Note: the PDK is modified. The flow below ran on IHP SG13G2 with a modified .lib file, in which the cells' delays, pin capacitances and power were randomly rescaled. The results are therefore not those of the original IHP SG13G2. The other PDK files (.lef, .gds, wire RC) are unchanged.

==> config.mk <==
export PLATFORM = ihp-sg13g2
export DESIGN_NAME = buffer_1clk
export DESIGN_NICKNAME = d
export VERILOG_FILES = /design/src/rtl/buffer_1clk.sv
export SDC_FILE = /design/constraint.sdc
export NUM_CORES = 1
export LEC_CHECK = 0
export BUFFER_PORTS_ARGS = -buffer_cell sg13g2_buf_2
export CORE_UTILIZATION = 55
export CTS_CLUSTER_DIAMETER = 80
export DETAILED_ROUTE_END_ITERATION = 10
export HOLD_SLACK_MARGIN = 0.06
export LIB_FILES = /design/modified/sg13g2_stdcell_typ_1p20V_25C.lib
export PLACE_DENSITY = 0.81
export SLEW_MARGIN = 30
export SYNTH_ARGS = -nofsm -noshare
export SYNTH_HDL_FRONTEND = slang
export SYNTH_SLANG_ARGS = --single-unit
==> constraint.sdc <==
create_clock -name clk -period 2.2 [get_ports clk]
set_input_delay 0.44 -clock clk [delete_from_list [all_inputs] [get_ports clk]]
set_output_delay 0.44 -clock clk [all_outputs]
set_load 0.05 [all_outputs]
==> src/rtl/buffer_1clk.sv <==
// Single-clock elastic FIFO between avail/ready producer and consumer.
// Arbitrary depth, optional registered output stage, sync flush, level and threshold flags.
module buffer_1clk #(
  parameter int WIDTH         = 8,
  parameter int DEPTH         = 4,
  parameter int OUT_REG       = 0,
  parameter int AFULL_THRESH  = DEPTH - 1,
  parameter int AEMPTY_THRESH = 1,
  localparam int CAP          = DEPTH + OUT_REG,
  localparam int LW           = $clog2(CAP + 1)
) (
  input  logic             clk,
  input  logic             rst,
  input  logic [WIDTH-1:0] wdata_in,
  input  logic             wavail_in,
  output logic             wready_in,
  output logic [WIDTH-1:0] rdata_out,
  output logic             ravail_out,
  input  logic             rready_out,
  input  logic             flush,
  output logic [LW-1:0]    level,
  output logic             almost_full,
  output logic             almost_empty
);

  localparam int              PW    = (DEPTH > 1) ? $clog2(DEPTH) : 1;
  localparam logic [31:0]     AF_T  = 32'(AFULL_THRESH);
  localparam logic [31:0]     AE_T  = 32'(AEMPTY_THRESH);
  localparam logic [LW-1:0]   CAP_L = LW'(CAP);

  logic [WIDTH-1:0] mem [DEPTH];
  logic [PW-1:0]    wptr;
  logic             wr_fire;
  logic             rd_fire;
  logic [LW-1:0]    level_next;

  // Pointers wrap explicitly so any DEPTH works, not only powers of two.
  function automatic logic [PW-1:0] ptr_inc(input logic [PW-1:0] p);
    return (p == PW'(DEPTH - 1)) ? '0 : p + 1'b1;
  endfunction

  // Acceptance depends only on registered occupancy; reset holds it low.
  assign wready_in = rst & (level < CAP_L);
  assign wr_fire   = wavail_in & wready_in & ~flush;
  assign rd_fire   = ravail_out & rready_out & ~flush;

  // NOTE: the storage array is deliberately left unreset; valid data is tracked
  // by the pointers and level alone, so clearing it would only cost reset fanout.
  always_ff @(posedge clk) begin
    if (wr_fire) mem[wptr] <= wdata_in;
  end

  // NOTE: state is updated with non-blocking assignments so every register
  // samples the values from before the edge, independent of statement order.
  always_ff @(posedge clk or negedge rst) begin
    if (!rst)       wptr <= '0;
    else if (flush) wptr <= '0;
    else if (wr_fire) wptr <= ptr_inc(wptr);
  end

  // Level and both flags come from the same next-state value, so they never disagree.
  always_ff @(posedge clk or negedge rst) begin
    if (!rst) begin
      level        <= '0;
      almost_full  <= 1'b0;
      almost_empty <= 1'b1;
    end else begin
      level        <= level_next;
      almost_full  <= (32'(level_next) >= AF_T);
      almost_empty <= (32'(level_next) <= AE_T);
    end
  end

  if (OUT_REG != 0) begin : g_out_reg
    logic [PW-1:0]    rptr;
    logic [LW-1:0]    ram_count;
    logic [LW-1:0]    ram_next;
    logic             out_valid;
    logic             out_valid_next;
    logic             refill;
    logic [WIDTH-1:0] out_data;

    // The output stage loads from RAM only; a word written this cycle is not yet eligible.
    assign refill = (~out_valid | rd_fire) & (ram_count != '0) & ~flush;

    // NOTE: every signal driven here gets a default first, so no path leaves
    // it unassigned and no latch is inferred.
    always_comb begin
      ram_next       = ram_count;
      out_valid_next = out_valid;
      if (flush) begin
        ram_next       = '0;
        out_valid_next = 1'b0;
      end else begin
        ram_next = ram_count + LW'(wr_fire) - LW'(refill);
        if (refill)       out_valid_next = 1'b1;
        else if (rd_fire) out_valid_next = 1'b0;
      end
    end

    assign level_next = ram_next + LW'(out_valid_next);

    always_ff @(posedge clk or negedge rst) begin
      if (!rst) begin
        rptr      <= '0;
        ram_count <= '0;
        out_valid <= 1'b0;
        out_data  <= '0;
      end else if (flush) begin
        rptr      <= '0;
        ram_count <= '0;
        out_valid <= 1'b0;
        out_data  <= '0;
      end else begin
        ram_count <= ram_next;
        out_valid <= out_valid_next;
        if (refill) begin
          out_data <= mem[rptr];
          rptr     <= ptr_inc(rptr);
        end
      end
    end

    assign rdata_out  = out_data;
    assign ravail_out = out_valid;
  end else begin : g_fwft
    logic [PW-1:0] rptr;

    always_ff @(posedge clk or negedge rst) begin
      if (!rst)         rptr <= '0;
      else if (flush)   rptr <= '0;
      else if (rd_fire) rptr <= ptr_inc(rptr);
    end

    // First-word-fall-through: head entry is presented straight from the array.
    assign rdata_out  = mem[rptr];
    assign ravail_out = (level != '0);
    assign level_next = flush ? '0 : (level + LW'(wr_fire) - LW'(rd_fire));
  end

  level_in_range: assert property (@(posedge clk) disable iff (!rst) level <= CAP_L);

endmodule
==> ihp-sg13g2_excerpts/config.mk <==
# Some lines of ihp-sg13g2/config.mk
# The design's config.mk overrides what is set with ?=.
export DONT_USE_CELLS += \
sg13g2_lgcp_1 \
sg13g2_sighold \
sg13g2_slgcp_1 \
sg13g2_dfrbp_2
export MIN_ROUTING_LAYER    ?= Metal2
export MAX_ROUTING_LAYER    ?= Metal5
==> ihp-sg13g2_excerpts/tech.lef <==
# Some lines of ihp-sg13g2/lef/sg13g2_tech.lef
LAYER Metal2
  TYPE ROUTING ;
  DIRECTION VERTICAL ;
  PITCH 0.48 ;
  WIDTH 0.20 ;
END Metal2
LAYER Metal3
  TYPE ROUTING ;
  DIRECTION HORIZONTAL ;
  PITCH 0.42 ;
  WIDTH 0.20 ;
END Metal3
LAYER Metal4
  TYPE ROUTING ;
  DIRECTION VERTICAL ;
  PITCH 0.48 ;
  WIDTH 0.20 ;
END Metal4
LAYER Metal5
  TYPE ROUTING ;
  DIRECTION HORIZONTAL ;
  PITCH 0.42 ;
  WIDTH 0.20 ;
END Metal5
# Some lines of ihp-sg13g2/lef/sg13g2_stdcell.lef
SITE CoreSite
  CLASS CORE ;
  SIZE 0.48 BY 3.78 ;
END CoreSite
==> ihp-sg13g2_excerpts/setRC.tcl <==
# Some lines of ihp-sg13g2/setRC.tcl
# Resistance in kohm and capacitance in pF, per um of wire. Final timing uses extracted values instead.
set_layer_rc -layer Metal2 -resistance 2.53519E-03 -capacitance 1.69121E-04
set_layer_rc -layer Metal3 -resistance 1.54329E-03 -capacitance 1.82832E-04
set_layer_rc -layer Metal4 -resistance 6.31424E-04 -capacitance 1.66454E-04
set_layer_rc -layer Metal5 -resistance 6.84051E-04 -capacitance 8.57431E-05
set_wire_rc -signal -resistance 2.07259E-03 -capacitance 1.73072E-04
set_wire_rc -clock -resistance 2.48603E-03 -capacitance 1.44812E-04
==> ihp-sg13g2_excerpts/modified/cells.lib <==
/* Modified .lib (not the original IHP SG13G2 values) */
/* Excerpt of the modified library that the flow read. Cells: for some kinds of gate, the type with
   the most instances after synthesis (run 1). It also covers part of the worst setup path after
   synthesis (run 1). Delay tables are given for some arcs of that path, cut to the rows and columns
   near its slews and loads. Further tables are examples, with their first few index points only.
   Other cells, attributes and tables are omitted. */
/* /design/modified/sg13g2_stdcell_typ_1p20V_25C.lib (modified) */
library (sg13g2_stdcell_typ_1p20V_25C) {
  delay_model : table_lookup;
  capacitive_load_unit (1,pf);
  leakage_power_unit : "1pW";
  time_unit : "1ns";
  voltage_unit : "1V";
  nom_voltage : 1.2;
  power_lut_template (POWER_7x7ds1) {
    variable_1 : input_transition_time;
    variable_2 : total_output_net_capacitance;
  }
  lu_table_template (TIMING_DELAY_7x7ds1) {
    variable_1 : input_net_transition;
    variable_2 : total_output_net_capacitance;
  }
  power_lut_template (passive_POWER_7x1ds1) {
    variable_1 : input_transition_time;
  }
  cell (sg13g2_a21oi_1) {
    area : 9.072;
    cell_leakage_power : 76.6996;
    pin (Y) {
      direction : "output";
      function : "!((A1*A2)+B1)";
      timing () {
        related_pin : "A1";
        timing_sense : negative_unate;
        timing_type : combinational;
        cell_rise (TIMING_DELAY_7x7ds1) {
          index_1 ("0.0186, 0.0966, 0.174");
          index_2 ("0.001, 0.0234, 0.039");
          values ( \
            "0.0633288, 0.241249, 0.362794", \
            "0.0980745, 0.285069, 0.407186", \
            "0.117094, 0.32191, 0.445581" \
          );
        }
      }
    }
    pin (A1) {
      direction : "input";
      capacitance : 0.00388796;
    }
    pin (A2) {
      direction : "input";
      capacitance : 0.00393384;
    }
    pin (B1) {
      direction : "input";
      capacitance : 0.00371299;
    }
  }
  cell (sg13g2_buf_4) {
    area : 14.5152;
    cell_leakage_power : 151.809;
    pin (X) {
      direction : "output";
      function : "A";
    }
    pin (A) {
      direction : "input";
      capacitance : 0.00529407;
    }
  }
  cell (sg13g2_buf_8) {
    area : 23.5872;
    pin (X) {
      direction : "output";
      function : "A";
      timing () {
        related_pin : "A";
        timing_sense : positive_unate;
        timing_type : combinational;
        cell_fall (TIMING_DELAY_7x7ds1) {
          index_1 ("0.174, 0.3294");
          index_2 ("0.001, 0.1872");
          values ( \
            "0.111194, 0.17253", \
            "0.143, 0.208686" \
          );
        }
      }
    }
    pin (A) {
      direction : "input";
      capacitance : 0.0122491;
    }
  }
  cell (sg13g2_dfrbpq_1) {
    area : 48.9888;
    cell_leakage_power : 418.623;
    pin (Q) {
      direction : "output";
      function : "IQ";
      timing () {
        related_pin : "CLK";
        timing_sense : non_unate;
        timing_type : rising_edge;
        cell_fall (TIMING_DELAY_7x7ds1) {
          index_1 ("0.0186, 0.0966");
          index_2 ("0.0648, 0.108");
          values ( \
            "0.400142, 0.527282", \
            "0.450472, 0.577412" \
          );
        }
      }
    }
    pin (CLK) {
      direction : "input";
      capacitance : 0.00379446;
      internal_power () {
        rise_power (passive_POWER_7x1ds1) {
          index_1 ("0.0186, 0.0966");
          values ( \
            "0.0101631, 0.00980766" \
          );
        }
      }
    }
    pin (D) {
      direction : "input";
      capacitance : 0.00194488;
    }
    pin (RESET_B) {
      direction : "input";
      capacitance : 0.00696872;
    }
    ff (IQ,IQN) {
      clear : "RESET_B'";
      clocked_on : "CLK";
      next_state : "D";
    }
  }
  cell (sg13g2_inv_1) {
    area : 5.4432;
    cell_leakage_power : 46.6224;
    pin (Y) {
      direction : "output";
      function : "!(A)";
      timing () {
        related_pin : "A";
        timing_sense : negative_unate;
        timing_type : combinational;
        cell_rise (TIMING_DELAY_7x7ds1) {
          index_1 ("0.0186, 0.0966");
          index_2 ("0.001, 0.0234");
          values ( \
            "0.0150122, 0.0619747", \
            "0.0290784, 0.0929867" \
          );
        }
      }
    }
    pin (A) {
      direction : "input";
      capacitance : 0.00418648;
    }
  }
  cell (sg13g2_mux2_1) {
    area : 18.144;
    cell_leakage_power : 130.56;
    pin (X) {
      direction : "output";
      function : "(!S*A0)+(S*A1)";
      timing () {
        related_pin : "A0";
        timing_sense : positive_unate;
        timing_type : combinational;
        cell_rise (TIMING_DELAY_7x7ds1) {
          index_1 ("0.0186, 0.0966, 0.174");
          index_2 ("0.001, 0.0234");
          values ( \
            "0.055989, 0.106037", \
            "0.081157, 0.13144", \
            "0.0982836, 0.1492" \
          );
        }
      }
      internal_power () {
        related_pin : "S";
        rise_power (POWER_7x7ds1) {
          index_1 ("0.0186, 0.0966, 0.174");
          index_2 ("0.001, 0.0234");
          values ( \
            "0.00880447, 0.00917365", \
            "0.00871587, 0.00906633", \
            "0.0086856, 0.00896739" \
          );
        }
      }
    }
    pin (A0) {
      direction : "input";
      capacitance : 0.00336447;
    }
    pin (A1) {
      direction : "input";
      capacitance : 0.00349038;
    }
    pin (S) {
      direction : "input";
      capacitance : 0.00611088;
    }
  }
  cell (sg13g2_nand3_1) {
    area : 9.072;
    cell_leakage_power : 37.4895;
    pin (Y) {
      direction : "output";
      function : "!(A*B*C)";
      timing () {
        related_pin : "A";
        timing_sense : negative_unate;
        timing_type : combinational;
        cell_rise (TIMING_DELAY_7x7ds1) {
          index_1 ("0.0186, 0.0966");
          index_2 ("0.001, 0.0234");
          values ( \
            "0.0222882, 0.0777669", \
            "0.042886, 0.11516" \
          );
        }
      }
    }
    pin (A) {
      direction : "input";
      capacitance : 0.00293737;
    }
    pin (B) {
      direction : "input";
      capacitance : 0.00306968;
    }
    pin (C) {
      direction : "input";
      capacitance : 0.00303875;
    }
  }
  cell (sg13g2_nor2_1) {
    area : 7.2576;
    cell_leakage_power : 52.2418;
    pin (Y) {
      direction : "output";
      function : "!(A+B)";
      internal_power () {
        related_pin : "B";
        rise_power (POWER_7x7ds1) {
          index_1 ("0.0186, 0.0966, 0.174");
          index_2 ("0.001, 0.0234, 0.039");
          values ( \
            "0.00281261, 0.00333868, 0.00334184", \
            "0.00270757, 0.00301975, 0.00306447", \
            "0.0029016, 0.0029919, 0.00301587" \
          );
        }
      }
    }
    pin (A) {
      direction : "input";
      capacitance : 0.00386166;
    }
    pin (B) {
      direction : "input";
      capacitance : 0.00370721;
    }
  }
  cell (sg13g2_nor2b_1) {
    area : 9.072;
    pin (Y) {
      direction : "output";
      function : "!(A+!B_N)";
      timing () {
        related_pin : "A";
        timing_sense : negative_unate;
        timing_type : combinational;
        cell_rise (TIMING_DELAY_7x7ds1) {
          index_1 ("0.0186, 0.0966, 0.174");
          index_2 ("0.0234, 0.039, 0.0648");
          values ( \
            "0.126066, 0.193692, 0.304956", \
            "0.15252, 0.220232, 0.331919", \
            "0.177602, 0.246382, 0.357753" \
          );
        }
      }
    }
    pin (A) {
      direction : "input";
      capacitance : 0.00371282;
    }
    pin (B_N) {
      direction : "input";
      capacitance : 0.00287773;
    }
  }
  cell (sg13g2_o21ai_1) {
    area : 9.072;
    cell_leakage_power : 115.242;
    pin (Y) {
      direction : "output";
      function : "!((A1+A2)*B1)";
      timing () {
        related_pin : "A1";
        timing_sense : negative_unate;
        timing_type : combinational;
        cell_rise (TIMING_DELAY_7x7ds1) {
          index_1 ("0.0186, 0.0966");
          index_2 ("0.001, 0.0234");
          values ( \
            "0.0568153, 0.190083", \
            "0.0810461, 0.217627" \
          );
        }
      }
    }
    pin (A1) {
      direction : "input";
      capacitance : 0.00340527;
    }
    pin (A2) {
      direction : "input";
      capacitance : 0.00337401;
    }
    pin (B1) {
      direction : "input";
      capacitance : 0.00324173;
    }
  }
  cell (sg13g2_or3_2) {
    area : 14.5152;
    cell_leakage_power : 74.9694;
    pin (X) {
      direction : "output";
      function : "(A+B+C)";
      timing () {
        related_pin : "A";
        timing_sense : positive_unate;
        timing_type : combinational;
        cell_rise (TIMING_DELAY_7x7ds1) {
          index_1 ("0.0186, 0.0966");
          index_2 ("0.001, 0.0468");
          values ( \
            "0.0603196, 0.119982", \
            "0.0957785, 0.156013" \
          );
        }
      }
    }
    pin (A) {
      direction : "input";
      capacitance : 0.00245641;
    }
    pin (B) {
      direction : "input";
      capacitance : 0.00239546;
    }
    pin (C) {
      direction : "input";
      capacitance : 0.00227687;
    }
  }
  cell (sg13g2_tiehi) {
    area : 7.2576;
    cell_leakage_power : 39.4849;
    pin (L_HI) {
      direction : "output";
      function : "1";
    }
  }
  cell (sg13g2_xnor2_1) {
    area : 14.5152;
    cell_leakage_power : 171.395;
    pin (Y) {
      direction : "output";
      function : "!(A^B)";
      timing () {
        related_pin : "A";
        timing_sense : non_unate;
        timing_type : combinational;
        cell_rise (TIMING_DELAY_7x7ds1) {
          index_1 ("0.0186, 0.0966, 0.174");
          index_2 ("0.001, 0.0234, 0.039");
          values ( \
            "0.0456927, 0.156589, 0.232131", \
            "0.0688278, 0.18361, 0.259458", \
            "0.0831996, 0.206948, 0.283452" \
          );
        }
      }
    }
    pin (A) {
      direction : "input";
      capacitance : 0.00764563;
    }
    pin (B) {
      direction : "input";
      capacitance : 0.0069201;
    }
  }
}
# results with the modified .lib
After elaboration in Yosys (flattened, before gate mapping):

Memory sizes are Yosys's and may differ from the RTL's.
Index checks and enable logic that the tools add are counted.

* bits in registers: 9
* bits in writable memories: 32
* input bits: 13
* output and inout port bits: 15
* logic and storage cells: 33
* memories kept: 1

Memory list
* mem: depth 4, width 8, rd ports 1, clocked after memory_dff 0, write ports 1, RTL line 31 `logic [WIDTH-1:0] mem [DEPTH];`

* add/sub/neg operators: 4
* $lt $le $gt $ge: 3
* equality and inequality tests: 2
* mux-type cells: 9
* bitwise logic cells: 6
* reductions and logical operators: 3

Operator list (count)
* two-way mux 2 bit: 6
* AND 1 bit: 5
* adder 2 x 1 -> 2 bit, second input constant: 2
* equality test 2 bit, second input constant: 2
* nonzero test 2 bit: 2
* adder 3 x 1 -> 3 bit: 1
* >= comparator 3 x 2 -> 1 bit, second input constant: 1
* <= comparator 3 x 1 -> 1 bit, second input constant: 1
* < comparator 3 bit, second input constant: 1
* two-way mux 3 bit: 1
* nonzero test 3 bit: 1
* subtractor 3 x 1 -> 3 bit: 1
* two-way mux 1 bit: 2
* inverter 1 bit: 1

Depth between registers and ports, before layout:

Gate-level depths: netlist (run 1).

* word-level depth: 8
* depth in mapped cells: 5
* depth with buffers taken out: 4

Worst setup path before layout (run 1):

OpenSTA, ideal clock, no wires.

* path kind: register -> output
* start: reg level[2]
* end: out wready_in
* data arrival time: 794 ps
* required time: 1760 ps
* slack: 966 ps
* stages on the path, launching flop included: 3
* buffers on the path: 1
* path through: dfrbpq_1 -> buf_8 -> nor2b_1

* cells in the longest elaborated chain, start to end: 2

RTL lines
* from (decl): RTL line 21 `output logic [LW-1:0] level,`
* from (signal assigned): RTL line 68 `level <= level_next;`
* < comparator 3 bit: RTL line 43 `assign wready_in = rst & (level < CAP_L);`
* AND 1 bit: RTL line 43
* to (decl): RTL line 16 `output logic wready_in,`

No other way between the ends.

Worst setup path after layout (run 1):

* start: reg g_fwft.rptr[0]
* end: out rdata_out[5]

* cells in the longest elaborated chain, start to end: 1

RTL lines
* from (decl): RTL line 127 `logic [PW-1:0] rptr;`
* from (signal assigned): RTL line 132 `else if (rd_fire) rptr <= ptr_inc(rptr);`
* memory read (4 x 8 bit)
* to (decl): RTL line 17 `output logic [WIDTH-1:0] rdata_out,`

No other way between the ends.

Cells and area after synthesis (run 1), for the excerpt's cell types:

Cells by type
* dfrbpq_1: count 41, area of all instances 2008.5 um2
* mux2_1: count 33, area of all instances 598.8 um2
* nor2_1: count 9, area of all instances 65.3 um2
* a21oi_1: count 6, area of all instances 54.4 um2
* nor2b_1: count 5, area of all instances 45.4 um2
* xnor2_1: count 4, area of all instances 58.1 um2
* nand3_1: count 4, area of all instances 36.3 um2
* o21ai_1: count 4, area of all instances 36.3 um2
* buf_4: count 3, area of all instances 43.5 um2
* inv_1: count 3, area of all instances 16.3 um2
* buf_8: count 2, area of all instances 47.2 um2
* or3_2: count 1, area of all instances 14.5 um2
* tiehi: count 1, area of all instances 7.3 um2
* types not in the excerpt (10): count 23, area of all instances 471.7 um2
* all cells: count 139, area of all instances 3503.6 um2

Slew, load and delay along the worst setup path after synthesis (run 1):

OpenSTA, ideal clock, no wires.

* path kind: register -> output
* launch clock arrival: 0.0000 ns

Arcs
* dfrbpq_1: arc CLK to Q, edges rise to fall, input slew 0.0000 ns, output load 0.0694 pF, arc delay 0.4018 ns, arrival at the output 0.4018 ns
* buf_8: arc A to X, edges fall to fall, input slew 0.2872 ns, output load 0.0332 pF, arc delay 0.1455 ns, arrival at the output 0.5473 ns
* nor2b_1: arc A to Y, edges fall to rise, input slew 0.0349 ns, output load 0.0500 pF, arc delay 0.2467 ns, arrival at the output 0.7941 ns

* data arrival time: 0.7941 ns
* required time: 1.7600 ns
* slack: 0.9659 ns

# results with the modified .lib
==> metrics.txt, run 1 <==
Worst setup EP type=output port; Total GRT Usage=6.409%; antenna violations before repair=0; crit path launch type=register; drt drc=0; clock latency on the worst-skew pair=220 ps; routability cong.=0.4727; Die Y=114.8 µm; DRT antenna net count=0; CP max FO=6; Root Buffer=buf_4; critical path type=register to output port; CORE AREA=0.005988 mm²; Syn Std Cell Area=0.003504 mm²; Pre-antenna DRT Iters=4; setup TNS=0 ps; maxcap violations=0; commonest non-fill, non-tap cell in the layout=dfrbpq_1; Crit path required time=1760 ps; area growth from synthesis to layout=16.62%; #FFs+latches synth=41; via count=1,218; commonest cells after routing, fill and taps aside=dfrbpq_1 (41), mux2_1 (33), tiehi (32); initial DRC count=56; setup bufs post-CTS=0; fmax=597.5 MHz; layout cell share with drive strength beyond 1=18.78%; Placed Cells=197; I/O pin count=28; Worst Skew=4.391 ps; DR WL/cell=26.78 µm; Worst EP arrival=1230 ps; largest net degree at the start of global routing=9; WL final=5704 µm; Taps Inserted=0; Synth Instances=139; Initial Util=58.52%; Tcrit/Tclk final=76.07%; actual slew at the worst max-slew pin=486.4 ps; buffers added on ports=27; CTS Buffer Depth=2; sequential element share of the synthesized area=57.33%; pins over their slew limit=0; slew margin rel.=80.60%; via/cell ratio=5.718; Worst setup startpoint=g_fwft.rptr[0]; worst reg2reg path startpoint=level[2]; Pwr Density=439.7 mW/mm²; total gr overflow=0; Ys Warns=1; CTS tree=done; max-fanout violation count=0; vias in the first global route=1,325; RSZ-0062 raised after global routing=no; CTS Buf Count=9; Unique masters post-synth=23; # rows=20; cts hold-fix bufs=0; register area=0.002009 mm²; crit path time final=1674 ps; Hold Crit Start=mem[0][4]; first-pass GRT wire length=8841 µm; fillers=276; Area after DPL=0.003917 mm²; peak supply drop=0.002980 V; Lkg Pwr=95.06 nW; status=completed; Final Instance Count excl. Fillers=213; full die area=0.01318 mm²; Final nets=221; die width=114.8 µm; Synth Flop Type=dfrbpq_1; final setup fails=0; ant diodes=0; clock slew at reported path FFs=40 ps; Final Instance Area=0.004086 mm²; Final HPWL DP=4355 µm; H-Tree Depth=3; Resize count post-CTS=0; Synth Area per Inst=25.21 µm²; worst hold path type=register to register; Multi-input gate area=0.001355 mm²; Hold Vio Cnt, Final=0; clock sinks=41
report_power, final:
group          total [W]  internal (W)  switching [W]
Sequential       0.00112       0.00107      0.0000557
Clock           0.000347      0.000130       0.000216
Combinational   0.000329      0.000144       0.000185
per-stage QoR:
step                      utilization (%)  hold WS [ps]  total power [W]  worst slack (ps)
after floorplan                         -         341.3         0.001373             965.9
after global placement              65.42         351.6         0.001446             733.8
after detailed placement            65.42         352.6         0.001464             704.1
after CTS                           68.24         372.3         0.001810             506.2
after global routing                68.24         382.2         0.001867             447.0
final                               68.24         370.1         0.001797             526.4
synthesized netlist by cell type (3+ instances only):
cell / n / area share, %
inv_1: 3 / 0.47
buf_4: 3 / 1.2
mux4_1: 8 / 8.7
nand3_1: 4 / 1.0
a21oi_1: 6 / 1.6
dfrbpq_1: 41 / 57
xnor2_1: 4 / 1.7
nand2_1: 3 / 0.62
o21ai_1: 4 / 1.0
xor2_1: 3 / 1.2
nor2_1: 9 / 1.9
nor2b_1: 5 / 1.3
mux2_1: 33 / 17
sequential cells by signal, summed over array words and instances (netlist names):
| register | cells |
|---|---|
| wptr | 2 |
| mem | 32 |
| level | 3 |
| almost_empty | 1 |
| almost_full | 1 |
| g_fwft.rptr | 2 |
final cells by class:
type	count	share of cell area [%]
tie cells	32	5.684
flip-flops and latches	41	49.16
inverters	3	0.3996
multi-input cells	86	33.17
repair buffers	35	7.460
clock inverters	7	0.9325
clock buffers	9	3.197
logic make-up after synthesis:
| family | count (synthesis) | synth area share, % |
|---|---|---|
| AO/OA/AOI/OAI | 10 | 2.589 |
| XOR/XNOR | 7 | 2.900 |
| buffers and inverters | 11 | 3.780 |
| flip-flops | 41 | 57.33 |
| multiplexers | 41 | 25.79 |
| other | 1 | 0.2071 |
| AND/OR/NAND/NOR | 28 | 7.405 |
per-layer routing:
layer / wire [µm] / GRT usage, %
Metal2: 3383 / 17.27
Metal3: 2233 / 9.252
Metal4: 87 / 0.1105
Metal5: 0 / 0
final timing paths:
path                                   to  slack (ps)  depth (start not counted)
setup / recovery             rdata_out[5]         530                          3
hold / removal                  mem[0][4]         370                          1
setup reg to reg                mem[3][2]         990                          4
hold reg to reg                 mem[0][4]         370                          1
max in group asynchronous  g_fwft.rptr[1]        1340                          3
min in group asynchronous     almost_full         470                          1
critical path: stages (launching register included):
cell	delay, ps
dfrbpq_1	460
buf_2	240
mux4_1	190
buf_2	120
No activity file was read; power rests on OpenSTA's default activity.
==> run 2, diff against run 1 <==
ABC_AREA = 1   (was unset)
clock period = 1.7 ns   (was 2.2 ns; I/O delays follow)
# results with the modified .lib
==> run 2 against run 1 <==
  * Hold slack worse by 80 ps
  * Core utilization is 2.0 points higher
  * Area after synthesis grew 1.5%
  * Clock skew grew 0.90 ps
  * Via count rose by 31%
  * Critical path depth rose by 3
  * Final cell count rose by 46%
  * Sequential power up 25%
  * First-iteration DRC count is 63% higher
  * Worst setup slack worse by 390 ps
  * Wire length up 2.3%
  * Clock-buffer cell count is the same
  * Largest power group unchanged
==> metrics.txt, run 2 <==
status=completed; Tcrit/Tclk final=92.23%; crit-path cells=buf_1 -> buf_1 -> a21oi_1 -> o21ai_1 -> o21ai_1 -> buf_2; full die area=0.01332 mm²; setup bufs post-CTS=0; CTS tree=done; Root Buffer=buf_4; Metal2 wire length=3150 µm; DRT antenna net count=0; initial DRC count=91; slowest stage delay, CP=290 ps; drt drc=0; first-pass GRT wire length=9403 µm; actual slew at the worst max-slew pin=217.1 ps; Final HPWL DP=4437 µm; Largest register FFs=32; crit path launch type=register; top-count cell post-synth=o21ai_1; Worst Setup Slack, final=132.1 ps; Final nets=318; crit path time final=1568 ps; Initial Util=59.04%; Synth Flop Type=dfrbpq_1; cts hold-fix bufs=0; critical path type=register to output port; WL final=5837 µm; CTS Buffer Depth=2; post-synth top area cell=dfrbpq_1; DR WL/cell=18.83 µm; via/cell ratio=5.152; Metal4 WL=89 µm; I/O pin count=28; WL Metal3=2596 µm; commonest non-fill, non-tap cell in the layout=o21ai_1; # rows=20; setup TNS=0 ps; top cells by area in the synthesized netlist=dfrbpq_1 (56%), o21ai_1 (15%), nand2_1 (8.0%), inv_1 (4.1%), nor2_1 (3.5%); #FFs+latches synth=41; pre-CTS WS=407.6 ps; final setup fails=0; RSZ-0062 raised after global routing=no; Regs by FF count=mem (32), level (3); Pwr Density=538.7 mW/mm²; Hold Vio Cnt, Final=0; routability cong.=0.4717; pins over their slew limit=0; Pre-antenna DRT Iters=4; via count=1,597; vias in the first global route=1,607; largest family of logic cells by synthesized area=simple AND/OR/NAND/NOR gates; Reg with most FFs=mem; Syn Std Cell Area=0.003556 mm²; Total GRT Usage=6.366%; Unique masters post-synth=17; commonest cells in the netlist=o21ai_1 (58), dfrbpq_1 (41), nand2_1 (39); Worst setup EP type=output port; Die Y=115.4 µm; antenna violations before repair=0; Synth Area per Inst=15.67 µm²; clock sinks=41; peak supply drop=0.005873 V; sequential element share of the synthesized area=56.48%; clock latency on the worst-skew pair=220 ps; slew margin rel.=91.34%; CTS Buf Count=9; total gr overflow=0; Synth Instances=227; slowest stage cell on the critical path=dfrbpq_1; Resize count post-CTS=0; die width=115.4 µm; slack of the worst reg-to-reg path=580 ps; Compound-Gate Fraction of Synth Area=17.09%; largest net degree at the start of global routing=9; CORE AREA=0.006024 mm²; maxcap violations=0; Worst EP arrival=1230 ps; top cell type's share of synthesized area=56.48%; Crit path required time=1360 ps; Simple-Gate Fraction of Synth Area=19.54%; max-fanout violation count=0; Taps Inserted=0; CP max FO=8; post-synthesis mux area share=0%; worst hold path type=input port to register; Ys Warns=1; layout cell share with drive strength beyond 1=17.74%; area growth from synthesis to layout=18.98%; fmax=637.8 MHz; Lkg Pwr=89.83 nW; H-Tree Depth=3; commonest cells after routing, fill and taps aside=o21ai_1 (58), dfrbpq_1 (41), nand2_1 (39); ant diodes=0; Worst Skew=5.289 ps; clock slew at reported path FFs=50 ps; buffers added on ports=27; hold slack final=290.3 ps; XOR/XNOR Fraction of Synth Area=0%
[run 2: cell count changes after synthesis, sizes merged, moves of 6 or more]
cell and change:
nand2 +44, mux4 -8, nor2 +15, mux2 -33
o21ai +54, nor3 +6, inv +25
[run 2: critical path: cells and delay by family (launching register included)]
| kind | cells | cell delay [ps] |
|---|---|---|
| AO/OA/AOI/OAI | 3 | 270 |
| buffers and inverters | 3 | 450 |
| flip-flops | 1 | 290 |
[run 2: final timing paths]
| kind | startpoint | end | depth (start not counted) |
|---|---|---|---|
| max | g_fwft.rptr[0] | rdata_out[3] | 6 |
| min | flush | g_fwft.rptr[1] | 2 |
| max reg2reg | level[2] | mem[0][1] | 6 |
| min reg2reg | mem[1][1] | mem[1][1] | 2 |
| max in group asynchronous | rst | almost_empty | 2 |
| min in group asynchronous | rst | wptr[0] | 1 |
[run 2: metrics by stage]
step	utilization, %	instances	power (W)	area [µm²]
6_report	70.24	310	0.002279	4231
5_1_grt	70.24	310	0.002378	4231
4_1_cts	70.24	310	0.002293	4231
3_5_place_dp	67.44	294	0.001835	4062
3_3_place_gp	67.44	294	0.001823	4062
2_1_floorplan	-	258	0.001715	3781
[run 2: routing by layer]
metal | global-route usage, % | share of wire (%) | vias up
Metal1 | - | - | 898
Metal2 | 16.14 | 54 | 683
Metal3 | 10.09 | 44 | 16
Metal4 | 0 | 1.5 | 0
Metal5 | 0 | 0 | -
[run 2: kinds of logic after synthesis]
kind of cell	after synthesis
AOI/OAI and AO/OA	67
buffers and inverters	35
DFF	41
other	1
and+or+nand+nor	83
[run 2: area by class of cell]
cell class,instances,area (µm²)
Tie cell,32,232.2
Fill cell,302,1793
Sequential cell,41,2009
Timing Repair Buffer,43,361.1
Clock buffer,9,130.6
Inverter,28,157.9
Multi-Input combinational cell,150,1303
Clock inverter,7,38.10
[run 2: power by group]
group / total (W) / switching [W] / internal (W)
sequential: 0.00140 / 0.0000507 / 0.00135
clock: 0.000460 / 0.000291 / 0.000169
combinational: 0.000417 / 0.000296 / 0.000121
total: 0.00228 / 0.000638 / 0.00164
==> run 3, diff against run 2 <==
PLACE_DENSITY = 0.9   (was 0.81)
# results with the modified .lib
==> run 3 against run 2 <==
  * Critical path depth stayed put
  * Sequential share of layout area rose by 0.061 points
  * Design area down 0.13%
  * First-iteration DRC count shrank 5.5%
  * Clock skew down 1.8 ps
  * Flip-flop and latch count stayed put
  * Non-clock buffer count down 1
  * Combinational power about the same
  * Hold slack better by 17 ps
  * Largest cell class unchanged
  * Largest power group unchanged
==> metrics.txt, run 3 (synthesis gave the netlist of run 2 again) <==
fmax=635.0 MHz; layout cell share with drive strength beyond 1=18.12%; routability cong.=0.4558; slew margin rel.=90.72%; peak supply drop=0.003729 V; fillers=293; DR WL/cell=18.75 µm; CP max FO=8; Worst Skew=3.474 ps; Total GRT Usage=6.336%; ant diodes=0; Reg with most FFs=mem; Metal2 wire length=3360 µm; vias in the first global route=1,626; Crit path required time=1360 ps; via count=1,632; maxcap violations=0; worst reg2reg path startpoint=level[2]; Largest register FFs=32; register area=0.002009 mm²; Lkg Pwr=91.16 nW; clock sinks=41; WL final=5794 µm; setup bufs post-CTS=0; Worst path top cell family by delay=buffers and inverters; via/cell ratio=5.282; clock slew at reported path FFs=40 ps; pins over their slew limit=0; full die area=0.01332 mm²; Util after Layout=70.15%; cts hold-fix bufs=0; crit path time final=1575 ps; initial DRC count=86; total gr overflow=0; Final Instance Count excl. Fillers=309; buffers added on ports=27; Die Y=115.4 µm; WL Metal3=2297 µm; worst setup path endpoint=rdata_out[3]; Tcrit/Tclk final=92.64%; slowest stage delay, CP=340 ps; Reg2Reg Capture Point=almost_full; Worst setup startpoint=g_fwft.rptr[0]; crit-path cells=buf_2 -> buf_1 -> a21oi_1 -> o21ai_1 -> o21ai_1 -> buf_2; area growth from synthesis to layout=18.83%; final setup fails=0; CTS Buffer Depth=2; CP Buf/Inv Count=3; first-pass GRT wire length=9633 µm; Hold Vio Cnt, Final=0; Resize count post-CTS=0; Worst setup EP type=output port; antenna violations before repair=0; drt drc=0; Pwr Density=535.2 mW/mm²; commonest cells after routing, fill and taps aside=o21ai_1 (58), dfrbpq_1 (41), nand2_1 (39); slack of the worst reg-to-reg path=580 ps; CTS tree=done; worst hold path type=input port to register; Multi-input gate area=0.001303 mm²; DRT antenna net count=0; CTS Buf Count=9; Root Buffer=buf_4; Worst EP arrival=1230 ps; actual slew at the worst max-slew pin=232.6 ps; H-Tree Depth=3; CORE AREA=0.006024 mm²; critical path type=register to output port; largest net degree at the start of global routing=9; Worst path depth=6; I/O pin count=28; Final HPWL DP=4475 µm; # rows=20; status=completed; die width=115.4 µm; clock latency on the worst-skew pair=210 ps; Initial Util=59.04%; Pre-antenna DRT Iters=4; slowest stage cell on the critical path=dfrbpq_1; setup TNS=0 ps; worst r2r path cells=10; Regs by FF count=mem (32), level (3); Final nets=317; Taps Inserted=0; RSZ-0062 raised after global routing=no; Placed Cells=293; commonest non-fill, non-tap cell in the layout=o21ai_1; Metal4 WL=136 µm; crit path launch type=register; max-fanout violation count=0
==> run 3: cell count changes in the layout (fill, tap and decap cells not counted) <==
cell | previous run | this run
buf_2 | 27 | 28
buf_1 | 16 | 14
==> run 3: cell type report <==
type                            count  share of cell area [%]
Timing Repair Buffer               42                   8.416
Clock inverter                      7                  0.9017
Inverter                           28                   3.736
Clock buffer                        9                   3.091
Multi-Input combinational cell    150                   30.83
Sequential cell                    41                   47.53
Tie cell                           32                   5.496
==> run 3: through the flow <==
| step | cell area, µm² | setup slack (ps) | hold WS [ps] | power [W] |
|---|---|---|---|---|
| 2_1_floorplan | 3781 | 428.9 | 327.5 | 0.001715 |
| 3_3_place_gp | 4055 | 377.9 | 339.2 | 0.001821 |
| 3_5_place_dp | 4055 | 330.9 | 343.0 | 0.001835 |
| 4_1_cts | 4224 | 88.39 | 297.8 | 0.002276 |
| 5_1_grt | 4226 | 45.16 | 290.7 | 0.002360 |
| 6_report | 4226 | 125.1 | 307.4 | 0.002262 |
==> run 3: worst min-delay path by stage <==
stage                          from             end  depth (start not counted)
after floorplan           mem[0][6]       mem[0][6]                          2
after global placement    mem[2][4]       mem[2][4]                          2
after detailed placement  mem[2][4]       mem[2][4]                          2
after CTS                     flush  g_fwft.rptr[1]                          2
after global routing          flush  g_fwft.rptr[1]                          2
final                         flush  g_fwft.rptr[1]                          2
==> run 3: per-layer routing <==
layer | part of all wire [%] | vias to the layer above | global-route usage, %
Metal5 | 0 | - | 0
Metal1 | - | 893 | -
Metal3 | 40 | 32 | 9.170
Metal4 | 2.3 | 0 | 0
Metal2 | 58 | 707 | 17.23
==> run 3: report_power, final <==
group	internal [W]	total (W)	switching, W
sequential	0.00135	0.00141	0.0000526
combinational	0.000121	0.000415	0.000294
clock	0.000169	0.000442	0.000273
